The PDK used here is IHP SG13G2 with a modified .lib file: the timing, capacitance and power values were changed, while the .lef, .gds and wire RC files are unchanged. All results below are for the modified .lib, and differ from what the original PDK gives.

===== config.mk =====
export PLATFORM = ihp-sg13g2
export DESIGN_NAME = ks_add_sequencer_flat
export DESIGN_NICKNAME = d
export VERILOG_FILES = /design/src/rtl/ks_add_sequencer_if.sv /design/src/rtl/ks_add_sequencer.sv /design/src/flat_wrapper.sv
export SDC_FILE = /design/constraint.sdc
export NUM_CORES = 1
export LEC_CHECK = 0
export BUFFER_PORTS_ARGS = -buffer_cell sg13g2_buf_4
export CELL_PAD_IN_SITES_DETAIL_PLACEMENT = 1
export CELL_PAD_IN_SITES_GLOBAL_PLACEMENT = 2
export CORE_AREA = 20 20 223 125
export DETAILED_ROUTE_END_ITERATION = 6
export DIE_AREA = 0 0 243 145
export LIB_FILES = /design/modified/sg13g2_stdcell_typ_1p20V_25C.lib
export PLACE_DENSITY_LB_ADDON = 0.1
export SETUP_SLACK_MARGIN = 0.3
export SKIP_LAST_GASP = 1
export SYNTH_ARGS = -nofsm -noshare
export SYNTH_HDL_FRONTEND = slang
export SYNTH_SLANG_ARGS = --single-unit

===== constraint.sdc =====
create_clock -name clk -period 1.6 [get_ports clk]
set_clock_uncertainty 0.05 [all_clocks]
set_input_delay 0.24 -clock clk [delete_from_list [all_inputs] [get_ports clk]]
set_output_delay 0.24 -clock clk [all_outputs]
set_load 0.01 [all_outputs]

===== src/rtl/ks_add_sequencer_if.sv =====
// Byte-stream bundle between the chip-pin byte interface and the add/sub sequencer.
// master drives operands and consumes results; slave is the sequencer side.
interface ks_add_sequencer_if;
  logic [7:0] in_data;
  logic       in_op;
  logic       in_valid;
  logic       in_ready;
  logic [7:0] out_data;
  logic       out_valid;
  logic       out_ready;
  logic       out_last;
  logic       out_carry;
  logic       out_ovf;

  modport master (
    output in_data, in_op, in_valid, out_ready,
    input  in_ready, out_data, out_valid, out_last, out_carry, out_ovf
  );

  modport slave (
    input  in_data, in_op, in_valid, out_ready,
    output in_ready, out_data, out_valid, out_last, out_carry, out_ovf
  );
endinterface


===== src/rtl/ks_add_sequencer.sv =====
// Byte-serial multi-byte add/subtract sequencer driving a shared 8-bit adder.
// Loads A then B (LSB byte first), steps the adder once per byte with carry
// chaining, then streams the result LSB first with final carry/overflow flags.
module ks_add_sequencer #(
  parameter int unsigned NBYTES = 4
) (
  input  logic              clk,
  input  logic              rst_n,
  input  logic              ena,
  ks_add_sequencer_if.slave bus,
  output logic              busy,
  output logic [7:0]        adder_a,
  output logic [7:0]        adder_b,
  output logic              adder_cin,
  input  logic [7:0]        adder_sum,
  input  logic              adder_cout
);
  localparam int unsigned CW = $clog2(NBYTES) + 1;

  typedef enum logic [1:0] {LOAD_A, LOAD_B, COMPUTE, DRAIN} state_t;

  state_t                 state_q, state_d;
  logic [CW-1:0]          idx_q, idx_d;
  logic [NBYTES-1:0][7:0] a_buf, b_buf, r_buf;
  logic                   op_q, carry_q, carry_flag_q, ovf_q;
  logic [7:0]             a_sel, b_sel, r_sel;
  logic                   idx_last, accept;

  assign idx_last      = (idx_q == CW'(NBYTES - 1));
  assign bus.out_carry = carry_flag_q;
  assign bus.out_ovf   = ovf_q;

  // Select the current byte of each buffer by the byte counter
  always_comb begin
    a_sel = '0;
    b_sel = '0;
    r_sel = '0;
    for (int unsigned i = 0; i < NBYTES; i++) begin
      if (idx_q == CW'(i)) begin
        a_sel = a_buf[i];
        b_sel = b_buf[i];
        r_sel = r_buf[i];
      end
    end
  end

  // Next-state, byte counter and decoded outputs
  always_comb begin
    state_d       = state_q;
    idx_d         = idx_q;
    accept        = 1'b0;
    busy          = 1'b0;
    bus.in_ready  = 1'b0;
    bus.out_valid = 1'b0;
    bus.out_data  = '0;
    bus.out_last  = 1'b0;
    adder_a       = '0;
    adder_b       = '0;
    adder_cin     = 1'b0;
    case (state_q)
      LOAD_A: begin
        bus.in_ready = ena;
        accept       = ena & bus.in_valid;
        if (accept) begin
          if (idx_last) begin
            idx_d   = '0;
            state_d = LOAD_B;
          end else begin
            idx_d = idx_q + CW'(1);
          end
        end
      end
      LOAD_B: begin
        bus.in_ready = ena;
        accept       = ena & bus.in_valid;
        if (accept) begin
          if (idx_last) begin
            idx_d   = '0;
            state_d = COMPUTE;
          end else begin
            idx_d = idx_q + CW'(1);
          end
        end
      end
      COMPUTE: begin
        busy      = 1'b1;
        adder_a   = a_sel;
        adder_b   = op_q ? ~b_sel : b_sel;
        adder_cin = (idx_q == '0) ? op_q : carry_q;
        if (ena) begin
          if (idx_last) begin
            idx_d   = '0;
            state_d = DRAIN;
          end else begin
            idx_d = idx_q + CW'(1);
          end
        end
      end
      DRAIN: begin
        busy          = 1'b1;
        bus.out_valid = 1'b1;
        bus.out_data  = r_sel;
        bus.out_last  = idx_last;
        if (ena && bus.out_ready) begin
          if (idx_last) begin
            idx_d   = '0;
            state_d = LOAD_A;
          end else begin
            idx_d = idx_q + CW'(1);
          end
        end
      end
      default: begin
        state_d = LOAD_A;
        idx_d   = '0;
      end
    endcase
  end

  // State and byte counter; frozen while disabled
  always_ff @(posedge clk or negedge rst_n) begin
    if (!rst_n) begin
      state_q <= LOAD_A;
      idx_q   <= '0;
    end else if (ena) begin
      state_q <= state_d;
      idx_q   <= idx_d;
    end
  end

  // Operand/result buffers, carry chain and final flags
  always_ff @(posedge clk or negedge rst_n) begin
    if (!rst_n) begin
      a_buf        <= '0;
      b_buf        <= '0;
      r_buf        <= '0;
      op_q         <= 1'b0;
      carry_q      <= 1'b0;
      carry_flag_q <= 1'b0;
      ovf_q        <= 1'b0;
    end else if (ena) begin
      if (accept) begin
        for (int unsigned i = 0; i < NBYTES; i++) begin
          if (idx_q == CW'(i)) begin
            if (state_q == LOAD_A) a_buf[i] <= bus.in_data;
            else                   b_buf[i] <= bus.in_data;
          end
        end
        if (state_q == LOAD_A && idx_q == '0) op_q <= bus.in_op;
      end
      if (state_q == COMPUTE) begin
        for (int unsigned i = 0; i < NBYTES; i++) begin
          if (idx_q == CW'(i)) r_buf[i] <= adder_sum;
        end
        carry_q <= adder_cout;
        if (idx_last) begin
          carry_flag_q <= adder_cout;
          ovf_q        <= (adder_a[7] == adder_b[7]) && (adder_sum[7] != adder_a[7]);
        end
      end
    end
  end
endmodule


===== src/flat_wrapper.sv =====
// flat-port wrapper written by rule: the top's interface ports become plain ports
module ks_add_sequencer_flat 
#(
  parameter int unsigned NBYTES = 4
)
  (clk, rst_n, ena, busy, adder_a, adder_b, adder_cin, adder_sum, adder_cout, bus_in_data, bus_in_op, bus_in_valid, bus_out_ready, bus_in_ready, bus_out_data, bus_out_valid, bus_out_last, bus_out_carry, bus_out_ovf);
  ks_add_sequencer_if bus_i ();
  input  logic clk;
  input  logic rst_n;
  input  logic ena;
  output logic busy;
  output logic [7:0] adder_a;
  output logic [7:0] adder_b;
  output logic adder_cin;
  input  logic [7:0] adder_sum;
  input  logic adder_cout;
  input wire logic [$bits(bus_i.in_data)-1:0] bus_in_data;
  input wire logic [$bits(bus_i.in_op)-1:0] bus_in_op;
  input wire logic [$bits(bus_i.in_valid)-1:0] bus_in_valid;
  input wire logic [$bits(bus_i.out_ready)-1:0] bus_out_ready;
  output wire logic [$bits(bus_i.in_ready)-1:0] bus_in_ready;
  output wire logic [$bits(bus_i.out_data)-1:0] bus_out_data;
  output wire logic [$bits(bus_i.out_valid)-1:0] bus_out_valid;
  output wire logic [$bits(bus_i.out_last)-1:0] bus_out_last;
  output wire logic [$bits(bus_i.out_carry)-1:0] bus_out_carry;
  output wire logic [$bits(bus_i.out_ovf)-1:0] bus_out_ovf;
  assign bus_i.in_data = bus_in_data;
  assign bus_i.in_op = bus_in_op;
  assign bus_i.in_valid = bus_in_valid;
  assign bus_i.out_ready = bus_out_ready;
  assign bus_in_ready = bus_i.in_ready;
  assign bus_out_data = bus_i.out_data;
  assign bus_out_valid = bus_i.out_valid;
  assign bus_out_last = bus_i.out_last;
  assign bus_out_carry = bus_i.out_carry;
  assign bus_out_ovf = bus_i.out_ovf;
  ks_add_sequencer #(.NBYTES(NBYTES)) u_core (.clk(clk), .rst_n(rst_n), .ena(ena), .bus(bus_i), .busy(busy), .adder_a(adder_a), .adder_b(adder_b), .adder_cin(adder_cin), .adder_sum(adder_sum), .adder_cout(adder_cout));
endmodule

===== ihp-sg13g2_excerpts/config.mk =====
# Some lines of ihp-sg13g2/config.mk
# A value set with ?= is a default, which the design's own settings replace.
export DONT_USE_CELLS += \
sg13g2_lgcp_1 \
sg13g2_sighold \
sg13g2_slgcp_1 \
sg13g2_dfrbp_2
export IO_PLACER_V ?= Metal2
export IO_PLACER_H ?= Metal3
export MIN_ROUTING_LAYER    ?= Metal2
export MAX_ROUTING_LAYER    ?= Metal5

===== ihp-sg13g2_excerpts/tech.lef =====
# Some lines of ihp-sg13g2/lef/sg13g2_tech.lef
LAYER Metal2
  TYPE ROUTING ;
  DIRECTION VERTICAL ;
  PITCH 0.48 ;
  WIDTH 0.20 ;
END Metal2
LAYER Metal3
  TYPE ROUTING ;
  DIRECTION HORIZONTAL ;
  PITCH 0.42 ;
  WIDTH 0.20 ;
END Metal3
LAYER Metal4
  TYPE ROUTING ;
  DIRECTION VERTICAL ;
  PITCH 0.48 ;
  WIDTH 0.20 ;
END Metal4
LAYER Metal5
  TYPE ROUTING ;
  DIRECTION HORIZONTAL ;
  PITCH 0.42 ;
  WIDTH 0.20 ;
END Metal5
# Some lines of ihp-sg13g2/lef/sg13g2_stdcell.lef
SITE CoreSite
  CLASS CORE ;
  SIZE 0.48 BY 3.78 ;
END CoreSite

===== ihp-sg13g2_excerpts/setRC.tcl =====
# Some lines of ihp-sg13g2/setRC.tcl
# kohm/um and pF/um, for estimates until the routed wires are extracted.
set_layer_rc -layer Metal2 -resistance 2.53519E-03 -capacitance 1.69121E-04
set_layer_rc -layer Metal3 -resistance 1.54329E-03 -capacitance 1.82832E-04
set_layer_rc -layer Metal4 -resistance 6.31424E-04 -capacitance 1.66454E-04
set_layer_rc -layer Metal5 -resistance 6.84051E-04 -capacitance 8.57431E-05
set_wire_rc -signal -resistance 2.07259E-03 -capacitance 1.73072E-04
set_wire_rc -clock -resistance 2.48603E-03 -capacitance 1.44812E-04

===== ihp-sg13g2_excerpts/modified/cells.lib =====
/* Modified .lib (not the original IHP SG13G2 values) */
/* Excerpt of the modified library that the flow read. Cells: for some kinds of gate, the type with
   the most total area after synthesis of the first run. Some cells of the worst setup path after
   synthesis of the first run are included. Delay tables are given for some arcs of that path, cut
   to the rows and columns near its slews and loads. The other tables are samples, cut to their
   first index points. Other cells, attributes and tables are omitted. */
/* /design/modified/sg13g2_stdcell_typ_1p20V_25C.lib (modified) */
library (sg13g2_stdcell_typ_1p20V_25C) {
  delay_model : table_lookup;
  capacitive_load_unit (1,pf);
  leakage_power_unit : "1pW";
  time_unit : "1ns";
  voltage_unit : "1V";
  nom_voltage : 1.2;
  power_lut_template (POWER_7x7ds1) {
    variable_1 : input_transition_time;
    variable_2 : total_output_net_capacitance;
  }
  lu_table_template (TIMING_DELAY_7x7ds1) {
    variable_1 : input_net_transition;
    variable_2 : total_output_net_capacitance;
  }
  power_lut_template (passive_POWER_7x1ds1) {
    variable_1 : input_transition_time;
  }
  cell (sg13g2_a21oi_1) {
    area : 9.072;
    pin (Y) {
      direction : "output";
      function : "!((A1*A2)+B1)";
      max_capacitance : 0.3;
      timing () {
        related_pin : "A1";
        timing_sense : negative_unate;
        timing_type : combinational;
        cell_rise (TIMING_DELAY_7x7ds1) {
          index_1 ("0.0186, 0.0966, 0.174");
          index_2 ("0.001, 0.0234, 0.039");
          values ( \
            "0.0389355, 0.148323, 0.223051", \
            "0.0602977, 0.175264, 0.250344", \
            "0.0719914, 0.197915, 0.27395" \
          );
        }
      }
    }
    pin (A1) {
      direction : "input";
      capacitance : 0.00325503;
      rise_capacitance : 0.00322479;
      fall_capacitance : 0.00328527;
    }
    pin (A2) {
      direction : "input";
      capacitance : 0.00329345;
      rise_capacitance : 0.00334349;
      fall_capacitance : 0.00324341;
    }
    pin (B1) {
      direction : "input";
      capacitance : 0.00310855;
      rise_capacitance : 0.0031847;
      fall_capacitance : 0.00303241;
    }
  }
  cell (sg13g2_a22oi_1) {
    area : 10.8486;
    cell_leakage_power : 148.586;
    pin (Y) {
      direction : "output";
      function : "!((A1*A2)+(B1*B2))";
      max_capacitance : 0.3;
      internal_power () {
        related_pin : "B2";
        rise_power (POWER_7x7ds1) {
          index_1 ("0.0186, 0.0966");
          index_2 ("0.001, 0.0234, 0.039");
          values ( \
            "0.00498604, 0.00545686, 0.00543413", \
            "0.0044758, 0.00502117, 0.00513758" \
          );
        }
      }
    }
    pin (A1) {
      direction : "input";
      capacitance : 0.0033519;
      rise_capacitance : 0.00332702;
      fall_capacitance : 0.00337678;
    }
    pin (A2) {
      direction : "input";
      capacitance : 0.00334335;
      rise_capacitance : 0.00339882;
      fall_capacitance : 0.00328788;
    }
    pin (B1) {
      direction : "input";
      capacitance : 0.0032809;
      rise_capacitance : 0.00342905;
      fall_capacitance : 0.00313276;
    }
    pin (B2) {
      direction : "input";
      capacitance : 0.00325662;
      rise_capacitance : 0.00332509;
      fall_capacitance : 0.00318816;
    }
  }
  cell (sg13g2_and2_1) {
    area : 9.072;
    cell_leakage_power : 123.849;
    pin (X) {
      direction : "output";
      function : "(A*B)";
      max_capacitance : 0.3;
      timing () {
        related_pin : "B";
        timing_sense : positive_unate;
        timing_type : combinational;
        cell_rise (TIMING_DELAY_7x7ds1) {
          index_1 ("0.0966, 0.174");
          index_2 ("0.001, 0.0234");
          values ( \
            "0.134352, 0.226266", \
            "0.162175, 0.255671" \
          );
        }
      }
    }
    pin (A) {
      direction : "input";
      capacitance : 0.00244086;
      rise_capacitance : 0.0024426;
      fall_capacitance : 0.00243911;
    }
    pin (B) {
      direction : "input";
      capacitance : 0.00243468;
      rise_capacitance : 0.00248592;
      fall_capacitance : 0.00238343;
    }
  }
  cell (sg13g2_buf_1) {
    area : 7.2576;
    pin (X) {
      direction : "output";
      function : "A";
      max_capacitance : 0.3;
      timing () {
        related_pin : "A";
        timing_sense : positive_unate;
        timing_type : combinational;
        cell_rise (TIMING_DELAY_7x7ds1) {
          index_1 ("0.0186, 0.0966, 0.174");
          index_2 ("0.001, 0.0234");
          values ( \
            "0.054174, 0.125693", \
            "0.090442, 0.162659", \
            "0.113129, 0.186149" \
          );
        }
      }
    }
    pin (A) {
      direction : "input";
      capacitance : 0.00314611;
      rise_capacitance : 0.00318689;
      fall_capacitance : 0.00310533;
    }
  }
  cell (sg13g2_buf_2) {
    area : 9.072;
    cell_leakage_power : 119.82;
    pin (X) {
      direction : "output";
      function : "A";
      max_capacitance : 0.6;
    }
    pin (A) {
      direction : "input";
      capacitance : 0.00364077;
      rise_capacitance : 0.00370157;
      fall_capacitance : 0.00357997;
    }
  }
  cell (sg13g2_dfrbpq_1) {
    area : 48.9888;
    cell_leakage_power : 413.518;
    pin (Q) {
      direction : "output";
      function : "IQ";
      max_capacitance : 0.3;
      timing () {
        related_pin : "CLK";
        timing_sense : non_unate;
        timing_type : rising_edge;
        cell_rise (TIMING_DELAY_7x7ds1) {
          index_1 ("0.0186, 0.0966");
          index_2 ("0.001, 0.0234, 0.039");
          values ( \
            "0.154749, 0.21934, 0.262223", \
            "0.191944, 0.257105, 0.300103" \
          );
        }
      }
    }
    pin (CLK) {
      direction : "input";
      capacitance : 0.00318513;
      rise_capacitance : 0.00341475;
      fall_capacitance : 0.00291724;
      internal_power () {
        rise_power (passive_POWER_7x1ds1) {
          index_1 ("0.0186, 0.0966");
          values ( \
            "0.0127038, 0.0122596" \
          );
        }
      }
    }
    pin (D) {
      direction : "input";
      capacitance : 0.00163256;
      rise_capacitance : 0.00162096;
      fall_capacitance : 0.00164418;
    }
    pin (RESET_B) {
      direction : "input";
      capacitance : 0.00584966;
      rise_capacitance : 0.00586108;
      fall_capacitance : 0.00584014;
    }
    ff (IQ,IQN) {
      clear : "RESET_B'";
      clocked_on : "CLK";
      next_state : "D";
    }
  }
  cell (sg13g2_inv_1) {
    area : 5.4432;
    cell_leakage_power : 35.9118;
    pin (Y) {
      direction : "output";
      function : "!(A)";
      max_capacitance : 0.3;
      timing () {
        related_pin : "A";
        timing_sense : negative_unate;
        timing_type : combinational;
        cell_rise (TIMING_DELAY_7x7ds1) {
          index_1 ("0.0186, 0.0966");
          index_2 ("0.001, 0.0234, 0.039");
          values ( \
            "0.0252946, 0.104423, 0.157609", \
            "0.0489951, 0.156676, 0.211981" \
          );
        }
      }
    }
    pin (A) {
      direction : "input";
      capacitance : 0.00283878;
      rise_capacitance : 0.00289001;
      fall_capacitance : 0.00278755;
    }
  }
  cell (sg13g2_mux2_1) {
    area : 18.144;
    cell_leakage_power : 221.705;
    pin (X) {
      direction : "output";
      function : "(!S*A0)+(S*A1)";
      max_capacitance : 0.3;
      timing () {
        related_pin : "A0";
        timing_sense : positive_unate;
        timing_type : combinational;
        cell_rise (TIMING_DELAY_7x7ds1) {
          index_1 ("0.0186, 0.0966, 0.174");
          index_2 ("0.001, 0.0234");
          values ( \
            "0.0668757, 0.126655", \
            "0.0969375, 0.156998", \
            "0.117394, 0.178211" \
          );
        }
      }
      internal_power () {
        related_pin : "S";
        rise_power (POWER_7x7ds1) {
          index_1 ("0.0186, 0.0966, 0.174");
          index_2 ("0.001, 0.0234, 0.039");
          values ( \
            "0.00962138, 0.0100248, 0.010054", \
            "0.00952456, 0.00990753, 0.00996944", \
            "0.00949148, 0.00979941, 0.00986471" \
          );
        }
      }
    }
    pin (A0) {
      direction : "input";
      capacitance : 0.00322544;
      rise_capacitance : 0.00327469;
      fall_capacitance : 0.00317617;
    }
    pin (A1) {
      direction : "input";
      capacitance : 0.00334615;
      rise_capacitance : 0.0033952;
      fall_capacitance : 0.00329709;
    }
    pin (S) {
      direction : "input";
      capacitance : 0.00585836;
      rise_capacitance : 0.00591204;
      fall_capacitance : 0.00580467;
    }
  }
  cell (sg13g2_nand2_1) {
    area : 7.2576;
    cell_leakage_power : 58.4968;
    pin (Y) {
      direction : "output";
      function : "!(A*B)";
      max_capacitance : 0.3;
      timing () {
        related_pin : "A";
        timing_sense : negative_unate;
        timing_type : combinational;
        cell_rise (TIMING_DELAY_7x7ds1) {
          index_1 ("0.0186, 0.0966, 0.174");
          index_2 ("0.001, 0.0234");
          values ( \
            "0.0199918, 0.0764371", \
            "0.0384609, 0.113971", \
            "0.0476778, 0.143711" \
          );
        }
      }
    }
    pin (A) {
      direction : "input";
      capacitance : 0.00401144;
      rise_capacitance : 0.00406942;
      fall_capacitance : 0.00395347;
    }
    pin (B) {
      direction : "input";
      capacitance : 0.00413959;
      rise_capacitance : 0.00430348;
      fall_capacitance : 0.00397568;
    }
  }
  cell (sg13g2_nor2_1) {
    area : 7.2576;
    cell_leakage_power : 43.9495;
    pin (Y) {
      direction : "output";
      function : "!(A+B)";
      max_capacitance : 0.3;
    }
    pin (A) {
      direction : "input";
      capacitance : 0.00343597;
      rise_capacitance : 0.00340376;
      fall_capacitance : 0.00346817;
    }
    pin (B) {
      direction : "input";
      capacitance : 0.00329854;
      rise_capacitance : 0.00338183;
      fall_capacitance : 0.00321523;
    }
  }
  cell (sg13g2_nor2b_1) {
    area : 9.072;
    pin (Y) {
      direction : "output";
      function : "!(A+!B_N)";
      max_capacitance : 0.3;
      timing () {
        related_pin : "B_N";
        timing_sense : positive_unate;
        timing_type : combinational;
        cell_rise (TIMING_DELAY_7x7ds1) {
          index_1 ("0.0186, 0.0966");
          index_2 ("0.001, 0.0234");
          values ( \
            "0.102085, 0.288543", \
            "0.149709, 0.336519" \
          );
        }
      }
    }
    pin (A) {
      direction : "input";
      capacitance : 0.00330353;
      rise_capacitance : 0.00338704;
      fall_capacitance : 0.00322003;
    }
    pin (B_N) {
      direction : "input";
      capacitance : 0.0025605;
      rise_capacitance : 0.00259463;
      fall_capacitance : 0.00252639;
    }
  }
  cell (sg13g2_o21ai_1) {
    area : 9.072;
    cell_leakage_power : 70.9184;
    pin (Y) {
      direction : "output";
      function : "!((A1+A2)*B1)";
      max_capacitance : 0.3;
      timing () {
        related_pin : "A1";
        timing_sense : negative_unate;
        timing_type : combinational;
        cell_rise (TIMING_DELAY_7x7ds1) {
          index_1 ("0.0186, 0.0966, 0.174");
          index_2 ("0.001, 0.0234, 0.039");
          values ( \
            "0.062831, 0.210209, 0.311125", \
            "0.0896274, 0.24067, 0.341852", \
            "0.107051, 0.266739, 0.368291" \
          );
        }
      }
    }
    pin (A1) {
      direction : "input";
      capacitance : 0.00445045;
      rise_capacitance : 0.00457272;
      fall_capacitance : 0.00432817;
    }
    pin (A2) {
      direction : "input";
      capacitance : 0.00440959;
      rise_capacitance : 0.00465635;
      fall_capacitance : 0.00416283;
    }
    pin (B1) {
      direction : "input";
      capacitance : 0.00423671;
      rise_capacitance : 0.0043555;
      fall_capacitance : 0.00411792;
    }
  }
  cell (sg13g2_or2_1) {
    area : 9.072;
    cell_leakage_power : 113.746;
    pin (X) {
      direction : "output";
      function : "(A+B)";
      max_capacitance : 0.3;
      timing () {
        related_pin : "A";
        timing_sense : positive_unate;
        timing_type : combinational;
        cell_rise (TIMING_DELAY_7x7ds1) {
          index_1 ("0.0186, 0.0966, 0.174");
          index_2 ("0.001, 0.0234, 0.039");
          values ( \
            "0.043966, 0.095426, 0.129304", \
            "0.0729537, 0.124822, 0.158741", \
            "0.0916477, 0.144194, 0.178081" \
          );
        }
      }
    }
    pin (A) {
      direction : "input";
      capacitance : 0.00261688;
      rise_capacitance : 0.00260686;
      fall_capacitance : 0.00262688;
    }
    pin (B) {
      direction : "input";
      capacitance : 0.00243495;
      rise_capacitance : 0.0024899;
      fall_capacitance : 0.00237999;
    }
  }
  cell (sg13g2_xor2_1) {
    area : 14.5152;
    cell_leakage_power : 101.649;
    pin (X) {
      direction : "output";
      function : "(A^B)";
      max_capacitance : 0.3;
      timing () {
        related_pin : "A";
        timing_sense : non_unate;
        timing_type : combinational;
        cell_rise (TIMING_DELAY_7x7ds1) {
          index_1 ("0.0186, 0.0966, 0.174");
          index_2 ("0.001, 0.0234");
          values ( \
            "0.0552026, 0.179227", \
            "0.0820992, 0.210341", \
            "0.098559, 0.236532" \
          );
        }
      }
    }
    pin (A) {
      direction : "input";
      capacitance : 0.0075263;
      rise_capacitance : 0.00761588;
      fall_capacitance : 0.00743671;
    }
    pin (B) {
      direction : "input";
      capacitance : 0.00672765;
      rise_capacitance : 0.00683397;
      fall_capacitance : 0.00662133;
    }
  }
}

Results with the modified .lib:
# The excerpt's cells in the synthesized netlist of the first run
# cell count total_area_um2
set synth_cells_by_type {}
lappend synth_cells_by_type {dfrbpq_1 105 5143.8}
lappend synth_cells_by_type {mux2_1 99 1796.3}
lappend synth_cells_by_type {a22oi_1 31 336.3}
lappend synth_cells_by_type {a21oi_1 18 163.3}
lappend synth_cells_by_type {nand2_1 17 123.4}
lappend synth_cells_by_type {nor2_1 17 123.4}
lappend synth_cells_by_type {xor2_1 8 116.1}
lappend synth_cells_by_type {buf_2 12 108.9}
lappend synth_cells_by_type {buf_1 12 87.1}
lappend synth_cells_by_type {inv_1 6 32.7}
lappend synth_cells_by_type {and2_1 3 27.2}
lappend synth_cells_by_type {nor2b_1 2 18.1}
lappend synth_cells_by_type {or2_1 2 18.1}
lappend synth_cells_by_type {o21ai_1 1 9.1}
lappend synth_cells_by_type {{other types (15)} 34 662.3}
lappend synth_cells_by_type {{all cells} 367 8766.0}

# Cell delays on the worst setup path before layout of the first run
# OpenSTA, ideal clock, no wires.
dict set report synth_launch {
  path_kind {register to output}
  launch_clk_at_ns 0.0000
}
# cell arc edge_in_out input_slew_ns fanout load_pF cell_delay_ns
set synth_path_arcs {}
lappend synth_path_arcs {dfrbpq_1 CLK->Q rise->rise 0.0000 1 0.0121 0.1778}
lappend synth_path_arcs {buf_8 A->X rise->rise 0.0592 8 0.0459 0.1017}
lappend synth_path_arcs {nor2b_1 B_N->Y rise->rise 0.0411 3 0.0112 0.2004}
lappend synth_path_arcs {and2_1 B->X rise->rise 0.1670 1 0.0032 0.1688}
lappend synth_path_arcs {buf_1 A->X rise->rise 0.0406 6 0.0207 0.1275}
lappend synth_path_arcs {buf_2 A->X rise->rise 0.1015 10 0.0340 0.1596}
lappend synth_path_arcs {a22oi_1 A2->Y rise->fall 0.0878 1 0.0033 0.0710}
lappend synth_path_arcs {a21oi_1 A1->Y fall->rise 0.0527 1 0.0100 0.0932}
dict set report synth_capture {
  arrival_time_ns 1.0999
  required_time_ns 1.3100
  path_slack_ns 0.2101
}

Results with the modified .lib:
==> flow_summary.json, run 1 <==
{
  "ys_warn_count": 1,
  "nets": 535,
  "endpoint_kind": "output pin",
  "crit_type": "register to output pin",
  "final_common_cell": "dfrbpq_1",
  "grt_pass1_wl_mm": 28.9,
  "diodes": 0,
  "drc": 0,
  "p_total_mw": 13.8,
  "numPortBuffers": 53,
  "setup_ws_ps": -178,
  "syn_avg_cell_area_um2": 23.9,
  "critPathArrivalTime_ps": 1490,
  "fillerInstances": 1183,
  "violations": "fanout limit, setup timing",
  "htree_levels": 4,
  "drive_gt1_share_pct": 32.4,
  "syn_to_final_growth_pct": 32.2,
  "well_tap_count": 0,
  "grtUsagemetal4_pct": 0,
  "combPwrFrac_pct": 29.3,
  "critPathRequiredTime_ps": 1310,
  "fanout_violations": 1,
  "rsz0062_at_grt": "yes",
  "gp_congestion": 0.472,
  "antenna_found_initial": 0,
  "p_per_area_nw_per_um2": 1190,
  "leakage_nw": 512,
  "place_area_um2": 9860,
  "wl_metal3_mm": 9.50,
  "cts_num_sinks": 105,
  "grt_use_metal2_pct": 15.9,
  "clkTransAtPathRegs_ps": 40,
  "netlist_area_um2": 8770,
  "p_sw_share_pct": 22.1,
  "synth.top_cell.area_share_pct": 58.7,
  "clkPwrFrac_pct": 22.9,
  "period_minus_slack_ps": 1780,
  "placedCellCount": 455,
  "seq_power_share_pct": 47.9,
  "slew_viol_final": 0,
  "drt_pass1_iterations": 4,
  "fp-row-count": 27,
  "dp_hpwl_mm": 14.0,
  "status": "finished with violations",
  "ys_top_cells_by_area": "dfrbpq_1 59%, mux2_1 20%, mux4_1 3.9%, a22oi_1 3.8%, a21oi_1 1.9%",
  "report.final.hold_viol_count": 0,
  "die_w_um": 243,
  "gr-usage-all-layers_pct": 7.36,
  "ys_seq_elements": 105,
  "numCtsBuffers": 17,
  "finalInstanceArea_um2": 11600,
  "final-instance-count-excl-fill": 525,
  "grt_max_degree": 17,
  "startpoint_type": "register",
  "die_height_um": 145,
  "p_int_mw": 10.8,
  "layout_common_cells": "100 x dfrbpq_1, 99 x mux2_1, 60 x buf_4",
  "fin_crit_sh_pct": 111,
  "die_area_um2": 35200,
  "syn-instance-count": 367,
  "vias": 3326,
  "yosysTopAreaCell": "dfrbpq_1",
  "first_global_vias": 3815,
  "gr-total-overflow": 0,
  "hold_path.class": "primary input to register",
  "cts_root_buf": "buf_8",
  "dr.first_iter.drc_count": 140,
  "clk_latency_ps": 390,
  "wl_metal2_mm": 9.47,
  "p_sw_mw": 3.05,
  "max_freq_ghz": 0.563,
  "drtAntennaViolNets": 0,
  "syn-num-nets": 390,
  "finalSetupViolations": 26,
  "wl_metal4_um": 121,
  "ir_drop_mv": 17.3,
  "metal3_usage_pct": 13.7,
  "avgRoutedWirePerCell_um": 36.4,
  "coreArea_um2": 20700,
  "cts-root-to-sink-buffers": 2,
  "utilization_pct": 56.1,
  "avgViaCountPerCell": 6.34,
  "wirelength_mm": 19.1,
  "crit_fanout": 5,
  "yosysSeqAreaShare_pct": 58.7,
  "ios": 54,
  "worst_slew_pin_slew_ps": 293,
  "cts_tree": "done",
  "synth.distinct_cells": 29,
  "max-slew-margin-rel_pct": 88.3,
  "initial_core_util_pct": 42.4,
  "busiest_layer": "Metal2",
  "maxCapViolCount": 0
}
-- power by group through the flow --
stage	combinational (mW)	clock [mW]	sequential, mW
6_report	4.04	3.16	6.60
5_1_grt	4.31	3.29	6.70
4_1_cts	3.66	3.20	6.61
3_5_place_dp	3.24	0	6.64
3_3_place_gp	3.20	0	6.61
2_1_floorplan	2.33	0	6.41
-- synthesized netlist by cell type --
| master | instances |
|---|---|
| dfrbpq_1 | 105 |
| mux2_1 | 99 |
| a22oi_1 | 31 |
| a21oi_1 | 18 |
| nand2_1 | 17 |
| nor2_1 | 17 |
| buf_1 | 12 |
| buf_2 | 12 |
| mux4_1 | 9 |
| xor2_1 | 8 |
| inv_1 | 6 |
| xnor2_1 | 5 |
| and2_1 | 3 |
| nand3_1 | 3 |
| nor3_1 | 3 |
| buf_4 | 2 |
| nand2b_1 | 2 |
| nor2b_1 | 2 |
| nor4_1 | 2 |
| or2_1 | 2 |
| and4_1 | 1 |
| buf_8 | 1 |
| nand3b_1 | 1 |
| nand4_1 | 1 |
| nor2_2 | 1 |
| nor2b_2 | 1 |
| nor3_2 | 1 |
| nor4_2 | 1 |
| o21ai_1 | 1 |
-- repair_timing --
item,4_1_cts,5_1_grt
setup buffers,8,17
gates resized for setup,62,34
pin swaps,7,25
setup endpoints to repair,116,123
endpoints found under the hold margin,35,6
hold buffers,10,3
-- final cells by class --
class | instances | area, µm² | area share (%)
clock buffers | 24 | 800 | 6.90
clock inverters | 8 | 43.5 | 0.376
inverters | 6 | 36.3 | 0.313
multi-input cells | 229 | 3530 | 30.5
flip-flops and latches | 105 | 5150 | 44.4
repair buffers | 153 | 2030 | 17.5
-- metrics by stage --
| stage | hold WS (ps) | setup WS [ps] | setup TNS (ps) |
|---|---|---|---|
| floorplan | 235 | 286 | 0 |
| global placement | 244 | 108 | 0 |
| detailed placement | 245 | 73.6 | 0 |
| CTS | 2.06 | -181 | -3390 |
| global route | 3.83 | -298 | -7070 |
| finish | 28.3 | -178 | -3350 |
-- cell families after synthesis --
| logic type | count (synthesis) | synth area share [%] |
|---|---|---|
| XOR/XNOR | 13 | 2.15 |
| multiplexers | 108 | 24.4 |
| AO/OA/AOI/OAI | 50 | 5.80 |
| flip-flops | 105 | 58.7 |
| AND/OR/NAND/NOR | 58 | 5.75 |
| buffers and inverters | 33 | 3.21 |
-- layer usage --
| metal | vias up | part of all wire (%) |
|---|---|---|
| Metal4 | 2 | 0.63 |
| Metal2 | 1574 | 50 |
| Metal3 | 21 | 50 |
| Metal5 | - | 0.10 |
| Metal1 | 1729 | - |
-- sequential cells by signal (all words and copies together), names as in the netlist --
| register | cells |
|---|---|
| u_core.a_buf | 32 |
| u_core.b_buf | 32 |
| u_core.r_buf | 32 |
| u_core.idx_q | 3 |
| u_core.state_q | 2 |
| u_core.bus.out_carry | 1 |
| u_core.bus.out_ovf | 1 |
| u_core.carry_q | 1 |
| u_core.op_q | 1 |
-- critical path, stage by stage, from the launching register on --
cell and delay [ps]:
dfrbpq_2 230, nor3_2 160, buf_2 160, buf_1 130, buf_8 100, buf_8 80, nand2_1 60, a21oi_2 90
buf_4 120
-- path summary, 6_finish.rpt --
check,start,slack (ps),endpoint,cells after the start
hold reg to reg,u_core.a_buf[4],260,u_core.a_buf[4],1
min in group asynchronous,rst_n,200,u_core.r_buf[28],2
setup / recovery,u_core.idx_q[0],-180,adder_cin,8
setup reg to reg,u_core.idx_q[1],70,u_core.a_buf[28],9
max in group asynchronous,rst_n,890,u_core.b_buf[19],3
hold / removal,bus_in_data[4],30,u_core.b_buf[20],2
Note: power is estimated with default switching activity, not from simulation.
==> run 2: changes to the inputs <==
Settings changed: MAX_ROUTING_LAYER set to Metal4.
Results with the modified .lib:
==> run 2 against run 1 <==
  * First-iteration DRC count is 14% lower
  * Critical endpoint is now adder_b[7]
  * Worst hold slack improved by 2.8 ps
  * Die area unchanged
  * Design area shrank 0.33%
  * The flow still finishes with violations (fanout limit, setup timing)
  * Via count barely moved
  * Fmax is 0.16% higher
  * Sequential power is essentially flat
  * Critical path type unchanged
  * Count of clock-buffer cells in the layout did not move
  * Global-route usage increased by 2.8 points
  * Non-clock buffer count is 2 lower
  * Final cell count decreased by 0.38%
  * Sequential cell count stayed put
==> flow_summary.json, run 2 (same netlist as run 1, synthesis figures left out) <==
{
  "drt_pass1_iterations": 4,
  "period_minus_slack_ps": 1770,
  "largestRegisters": "u_core.a_buf x32, u_core.b_buf x32, u_core.r_buf x32",
  "p_total_mw": 13.7,
  "violations": "fanout limit, setup timing",
  "drive_gt1_share_pct": 31.7,
  "gp_congestion": 0.581,
  "numPortBuffers": 53,
  "syn_to_final_growth_pct": 31.8,
  "grt_pass1_wl_mm": 28.9,
  "drtAntennaViolNets": 0,
  "finalSetupViolations": 26,
  "first_global_vias": 3839,
  "crit_fanout": 6,
  "ir_drop_mv": 17.4,
  "endpoint_kind": "output pin",
  "critPathArrivalTime_ps": 1480,
  "setup_ws_ps": -175,
  "status": "finished with violations",
  "dp_slack_ps": 73.6,
  "fin_crit_sh_pct": 111,
  "cts-root-to-sink-buffers": 2,
  "final_common_cell": "dfrbpq_1",
  "cts_num_sinks": 105,
  "gr-usage-all-layers_pct": 10.2,
  "grt_max_degree": 17,
  "avgRoutedWirePerCell_um": 36.5,
  "p_sw_mw": 3.03,
  "wirelength_mm": 19.1,
  "ios": 54,
  "p_sw_share_pct": 22.1,
  "max-slew-margin-rel_pct": 88.2,
  "die_area_um2": 35200,
  "initial_core_util_pct": 42.4,
  "slowest_stage": "dfrbpq_2",
  "combPwrFrac_pct": 29.0,
  "avgViaCountPerCell": 6.36,
  "nets": 533,
  "diodes": 0,
  "numCtsBuffers": 17,
  "leakage_nw": 513,
  "vias": 3324,
  "report.final.hold_viol_count": 0,
  "clkPwrFrac_pct": 22.9,
  "worst_slew_pin_slew_ps": 297,
  "wl_metal2_mm": 9.32,
  "drc": 0,
  "antenna_found_initial": 0,
  "htree_levels": 4,
  "well_tap_count": 0,
  "clk_latency_ps": 390,
  "die_w_um": 243,
  "multi_input_area_um2": 3530,
  "die_height_um": 145,
  "crit_path_frequent_cell": "buf_4",
  "maxCapViolCount": 0,
  "fp-row-count": 27,
  "max_stage_delay_ps": 240,
  "utilization_pct": 55.9,
  "critPathRequiredTime_ps": 1310,
  "seq_power_share_pct": 48.1,
  "crit_type": "register to output pin",
  "startpoint_type": "register",
  "p_per_area_nw_per_um2": 1190,
  "dr.first_iter.drc_count": 121,
  "hold_path_depth": 3,
  "slew_viol_final": 0,
  "cts_root_buf": "buf_8",
  "hold_path.class": "primary input to register",
  "fanout_violations": 1,
  "wl_metal3_mm": 9.59,
  "rsz0062_at_grt": "yes",
  "gr-total-overflow": 0,
  "crit_chain": "buf_4, buf_8, mux4_1, nand2_2, xor2_1, nor2_2, buf_4",
  "reg2regPathDepth": 9,
  "wl_metal4_um": 163,
  "cts_tree": "done",
  "regArea_um2": 5150,
  "max_freq_ghz": 0.563,
  "p_int_mw": 10.7,
  "coreArea_um2": 20700,
  "clkTransAtPathRegs_ps": 40,
  "fillerInstances": 1186,
  "layout_common_cells": "100 x dfrbpq_1, 99 x mux2_1, 60 x buf_4",
  "dp_hpwl_mm": 14.0
}
==> run 2: changes by cell type in the layout (fill, tap and decap cells not counted), sizes merged <==
cell,before,now
buf,164,162
==> run 2: layout make-up <==
cell class | count | share of cell area, %
flip-flops and latches | 105 | 44.6
multi-input cells | 229 | 30.6
repair buffers | 151 | 17.2
clock buffers | 24 | 6.92
clock inverters | 8 | 0.377
inverters | 6 | 0.314
==> run 2: per-stage QoR <==
stage	cells	TNS [ps]	hold WS, ps	cell area [µm²]
after floorplan	367	0	235	8830
after global placement	455	0	244	9860
after detailed placement	455	0	245	9860
after CTS	505	-3390	2.06	11200
after global routing	523	-7140	4.46	11600
final	523	-3550	31.1	11600
==> run 2: final timing paths <==
kind                            startpoint                to  slack (ps)
max                        u_core.idx_q[1]        adder_b[7]        -170
min                                    ena   u_core.idx_q[0]          30
max reg2reg                u_core.idx_q[1]  u_core.a_buf[28]          40
min reg2reg                u_core.r_buf[8]   u_core.r_buf[8]         250
max in group asynchronous            rst_n   u_core.b_buf[5]         880
min in group asynchronous            rst_n  u_core.r_buf[28]         210
==> run 2: repair_timing <==
item                                    4_1_cts  5_1_grt
gates resized for setup                      62       30
hold buffers                                 10        3
pin swaps                                     7       28
endpoints found under the hold margin        35        6
setup buffers                                 8       15
endpoints found under the setup margin      116      123
cloned                                        0        0
==> run 2: metal layers <==
| metal | GRT usage [%] | up-vias | part of all wire, % |
|---|---|---|---|
| Metal4 | 0 | 0 | 0.85 |
| Metal3 | 13.8 | 23 | 50 |
| Metal2 | 15.8 | 1577 | 49 |
| Metal1 | - | 1724 | - |
| Metal5 | - | - | 0 |
==> run 2: worst max-delay path: cells and delay by family (launching register included) <==
kind / cells / cell delay (ps)
AND/OR/NAND/NOR: 2 / 200
multiplexers: 1 / 200
buffers and inverters: 3 / 350
flip-flops: 1 / 240
XOR/XNOR: 1 / 90
==> run 2: power by group through the flow <==
stage	clock, mW	combinational (mW)	sequential, mW
CTS	3.20	3.66	6.61
global placement	0	3.20	6.61
detailed placement	0	3.24	6.64
finish	3.15	3.98	6.60
floorplan	0	2.33	6.41
global route	3.29	4.24	6.70
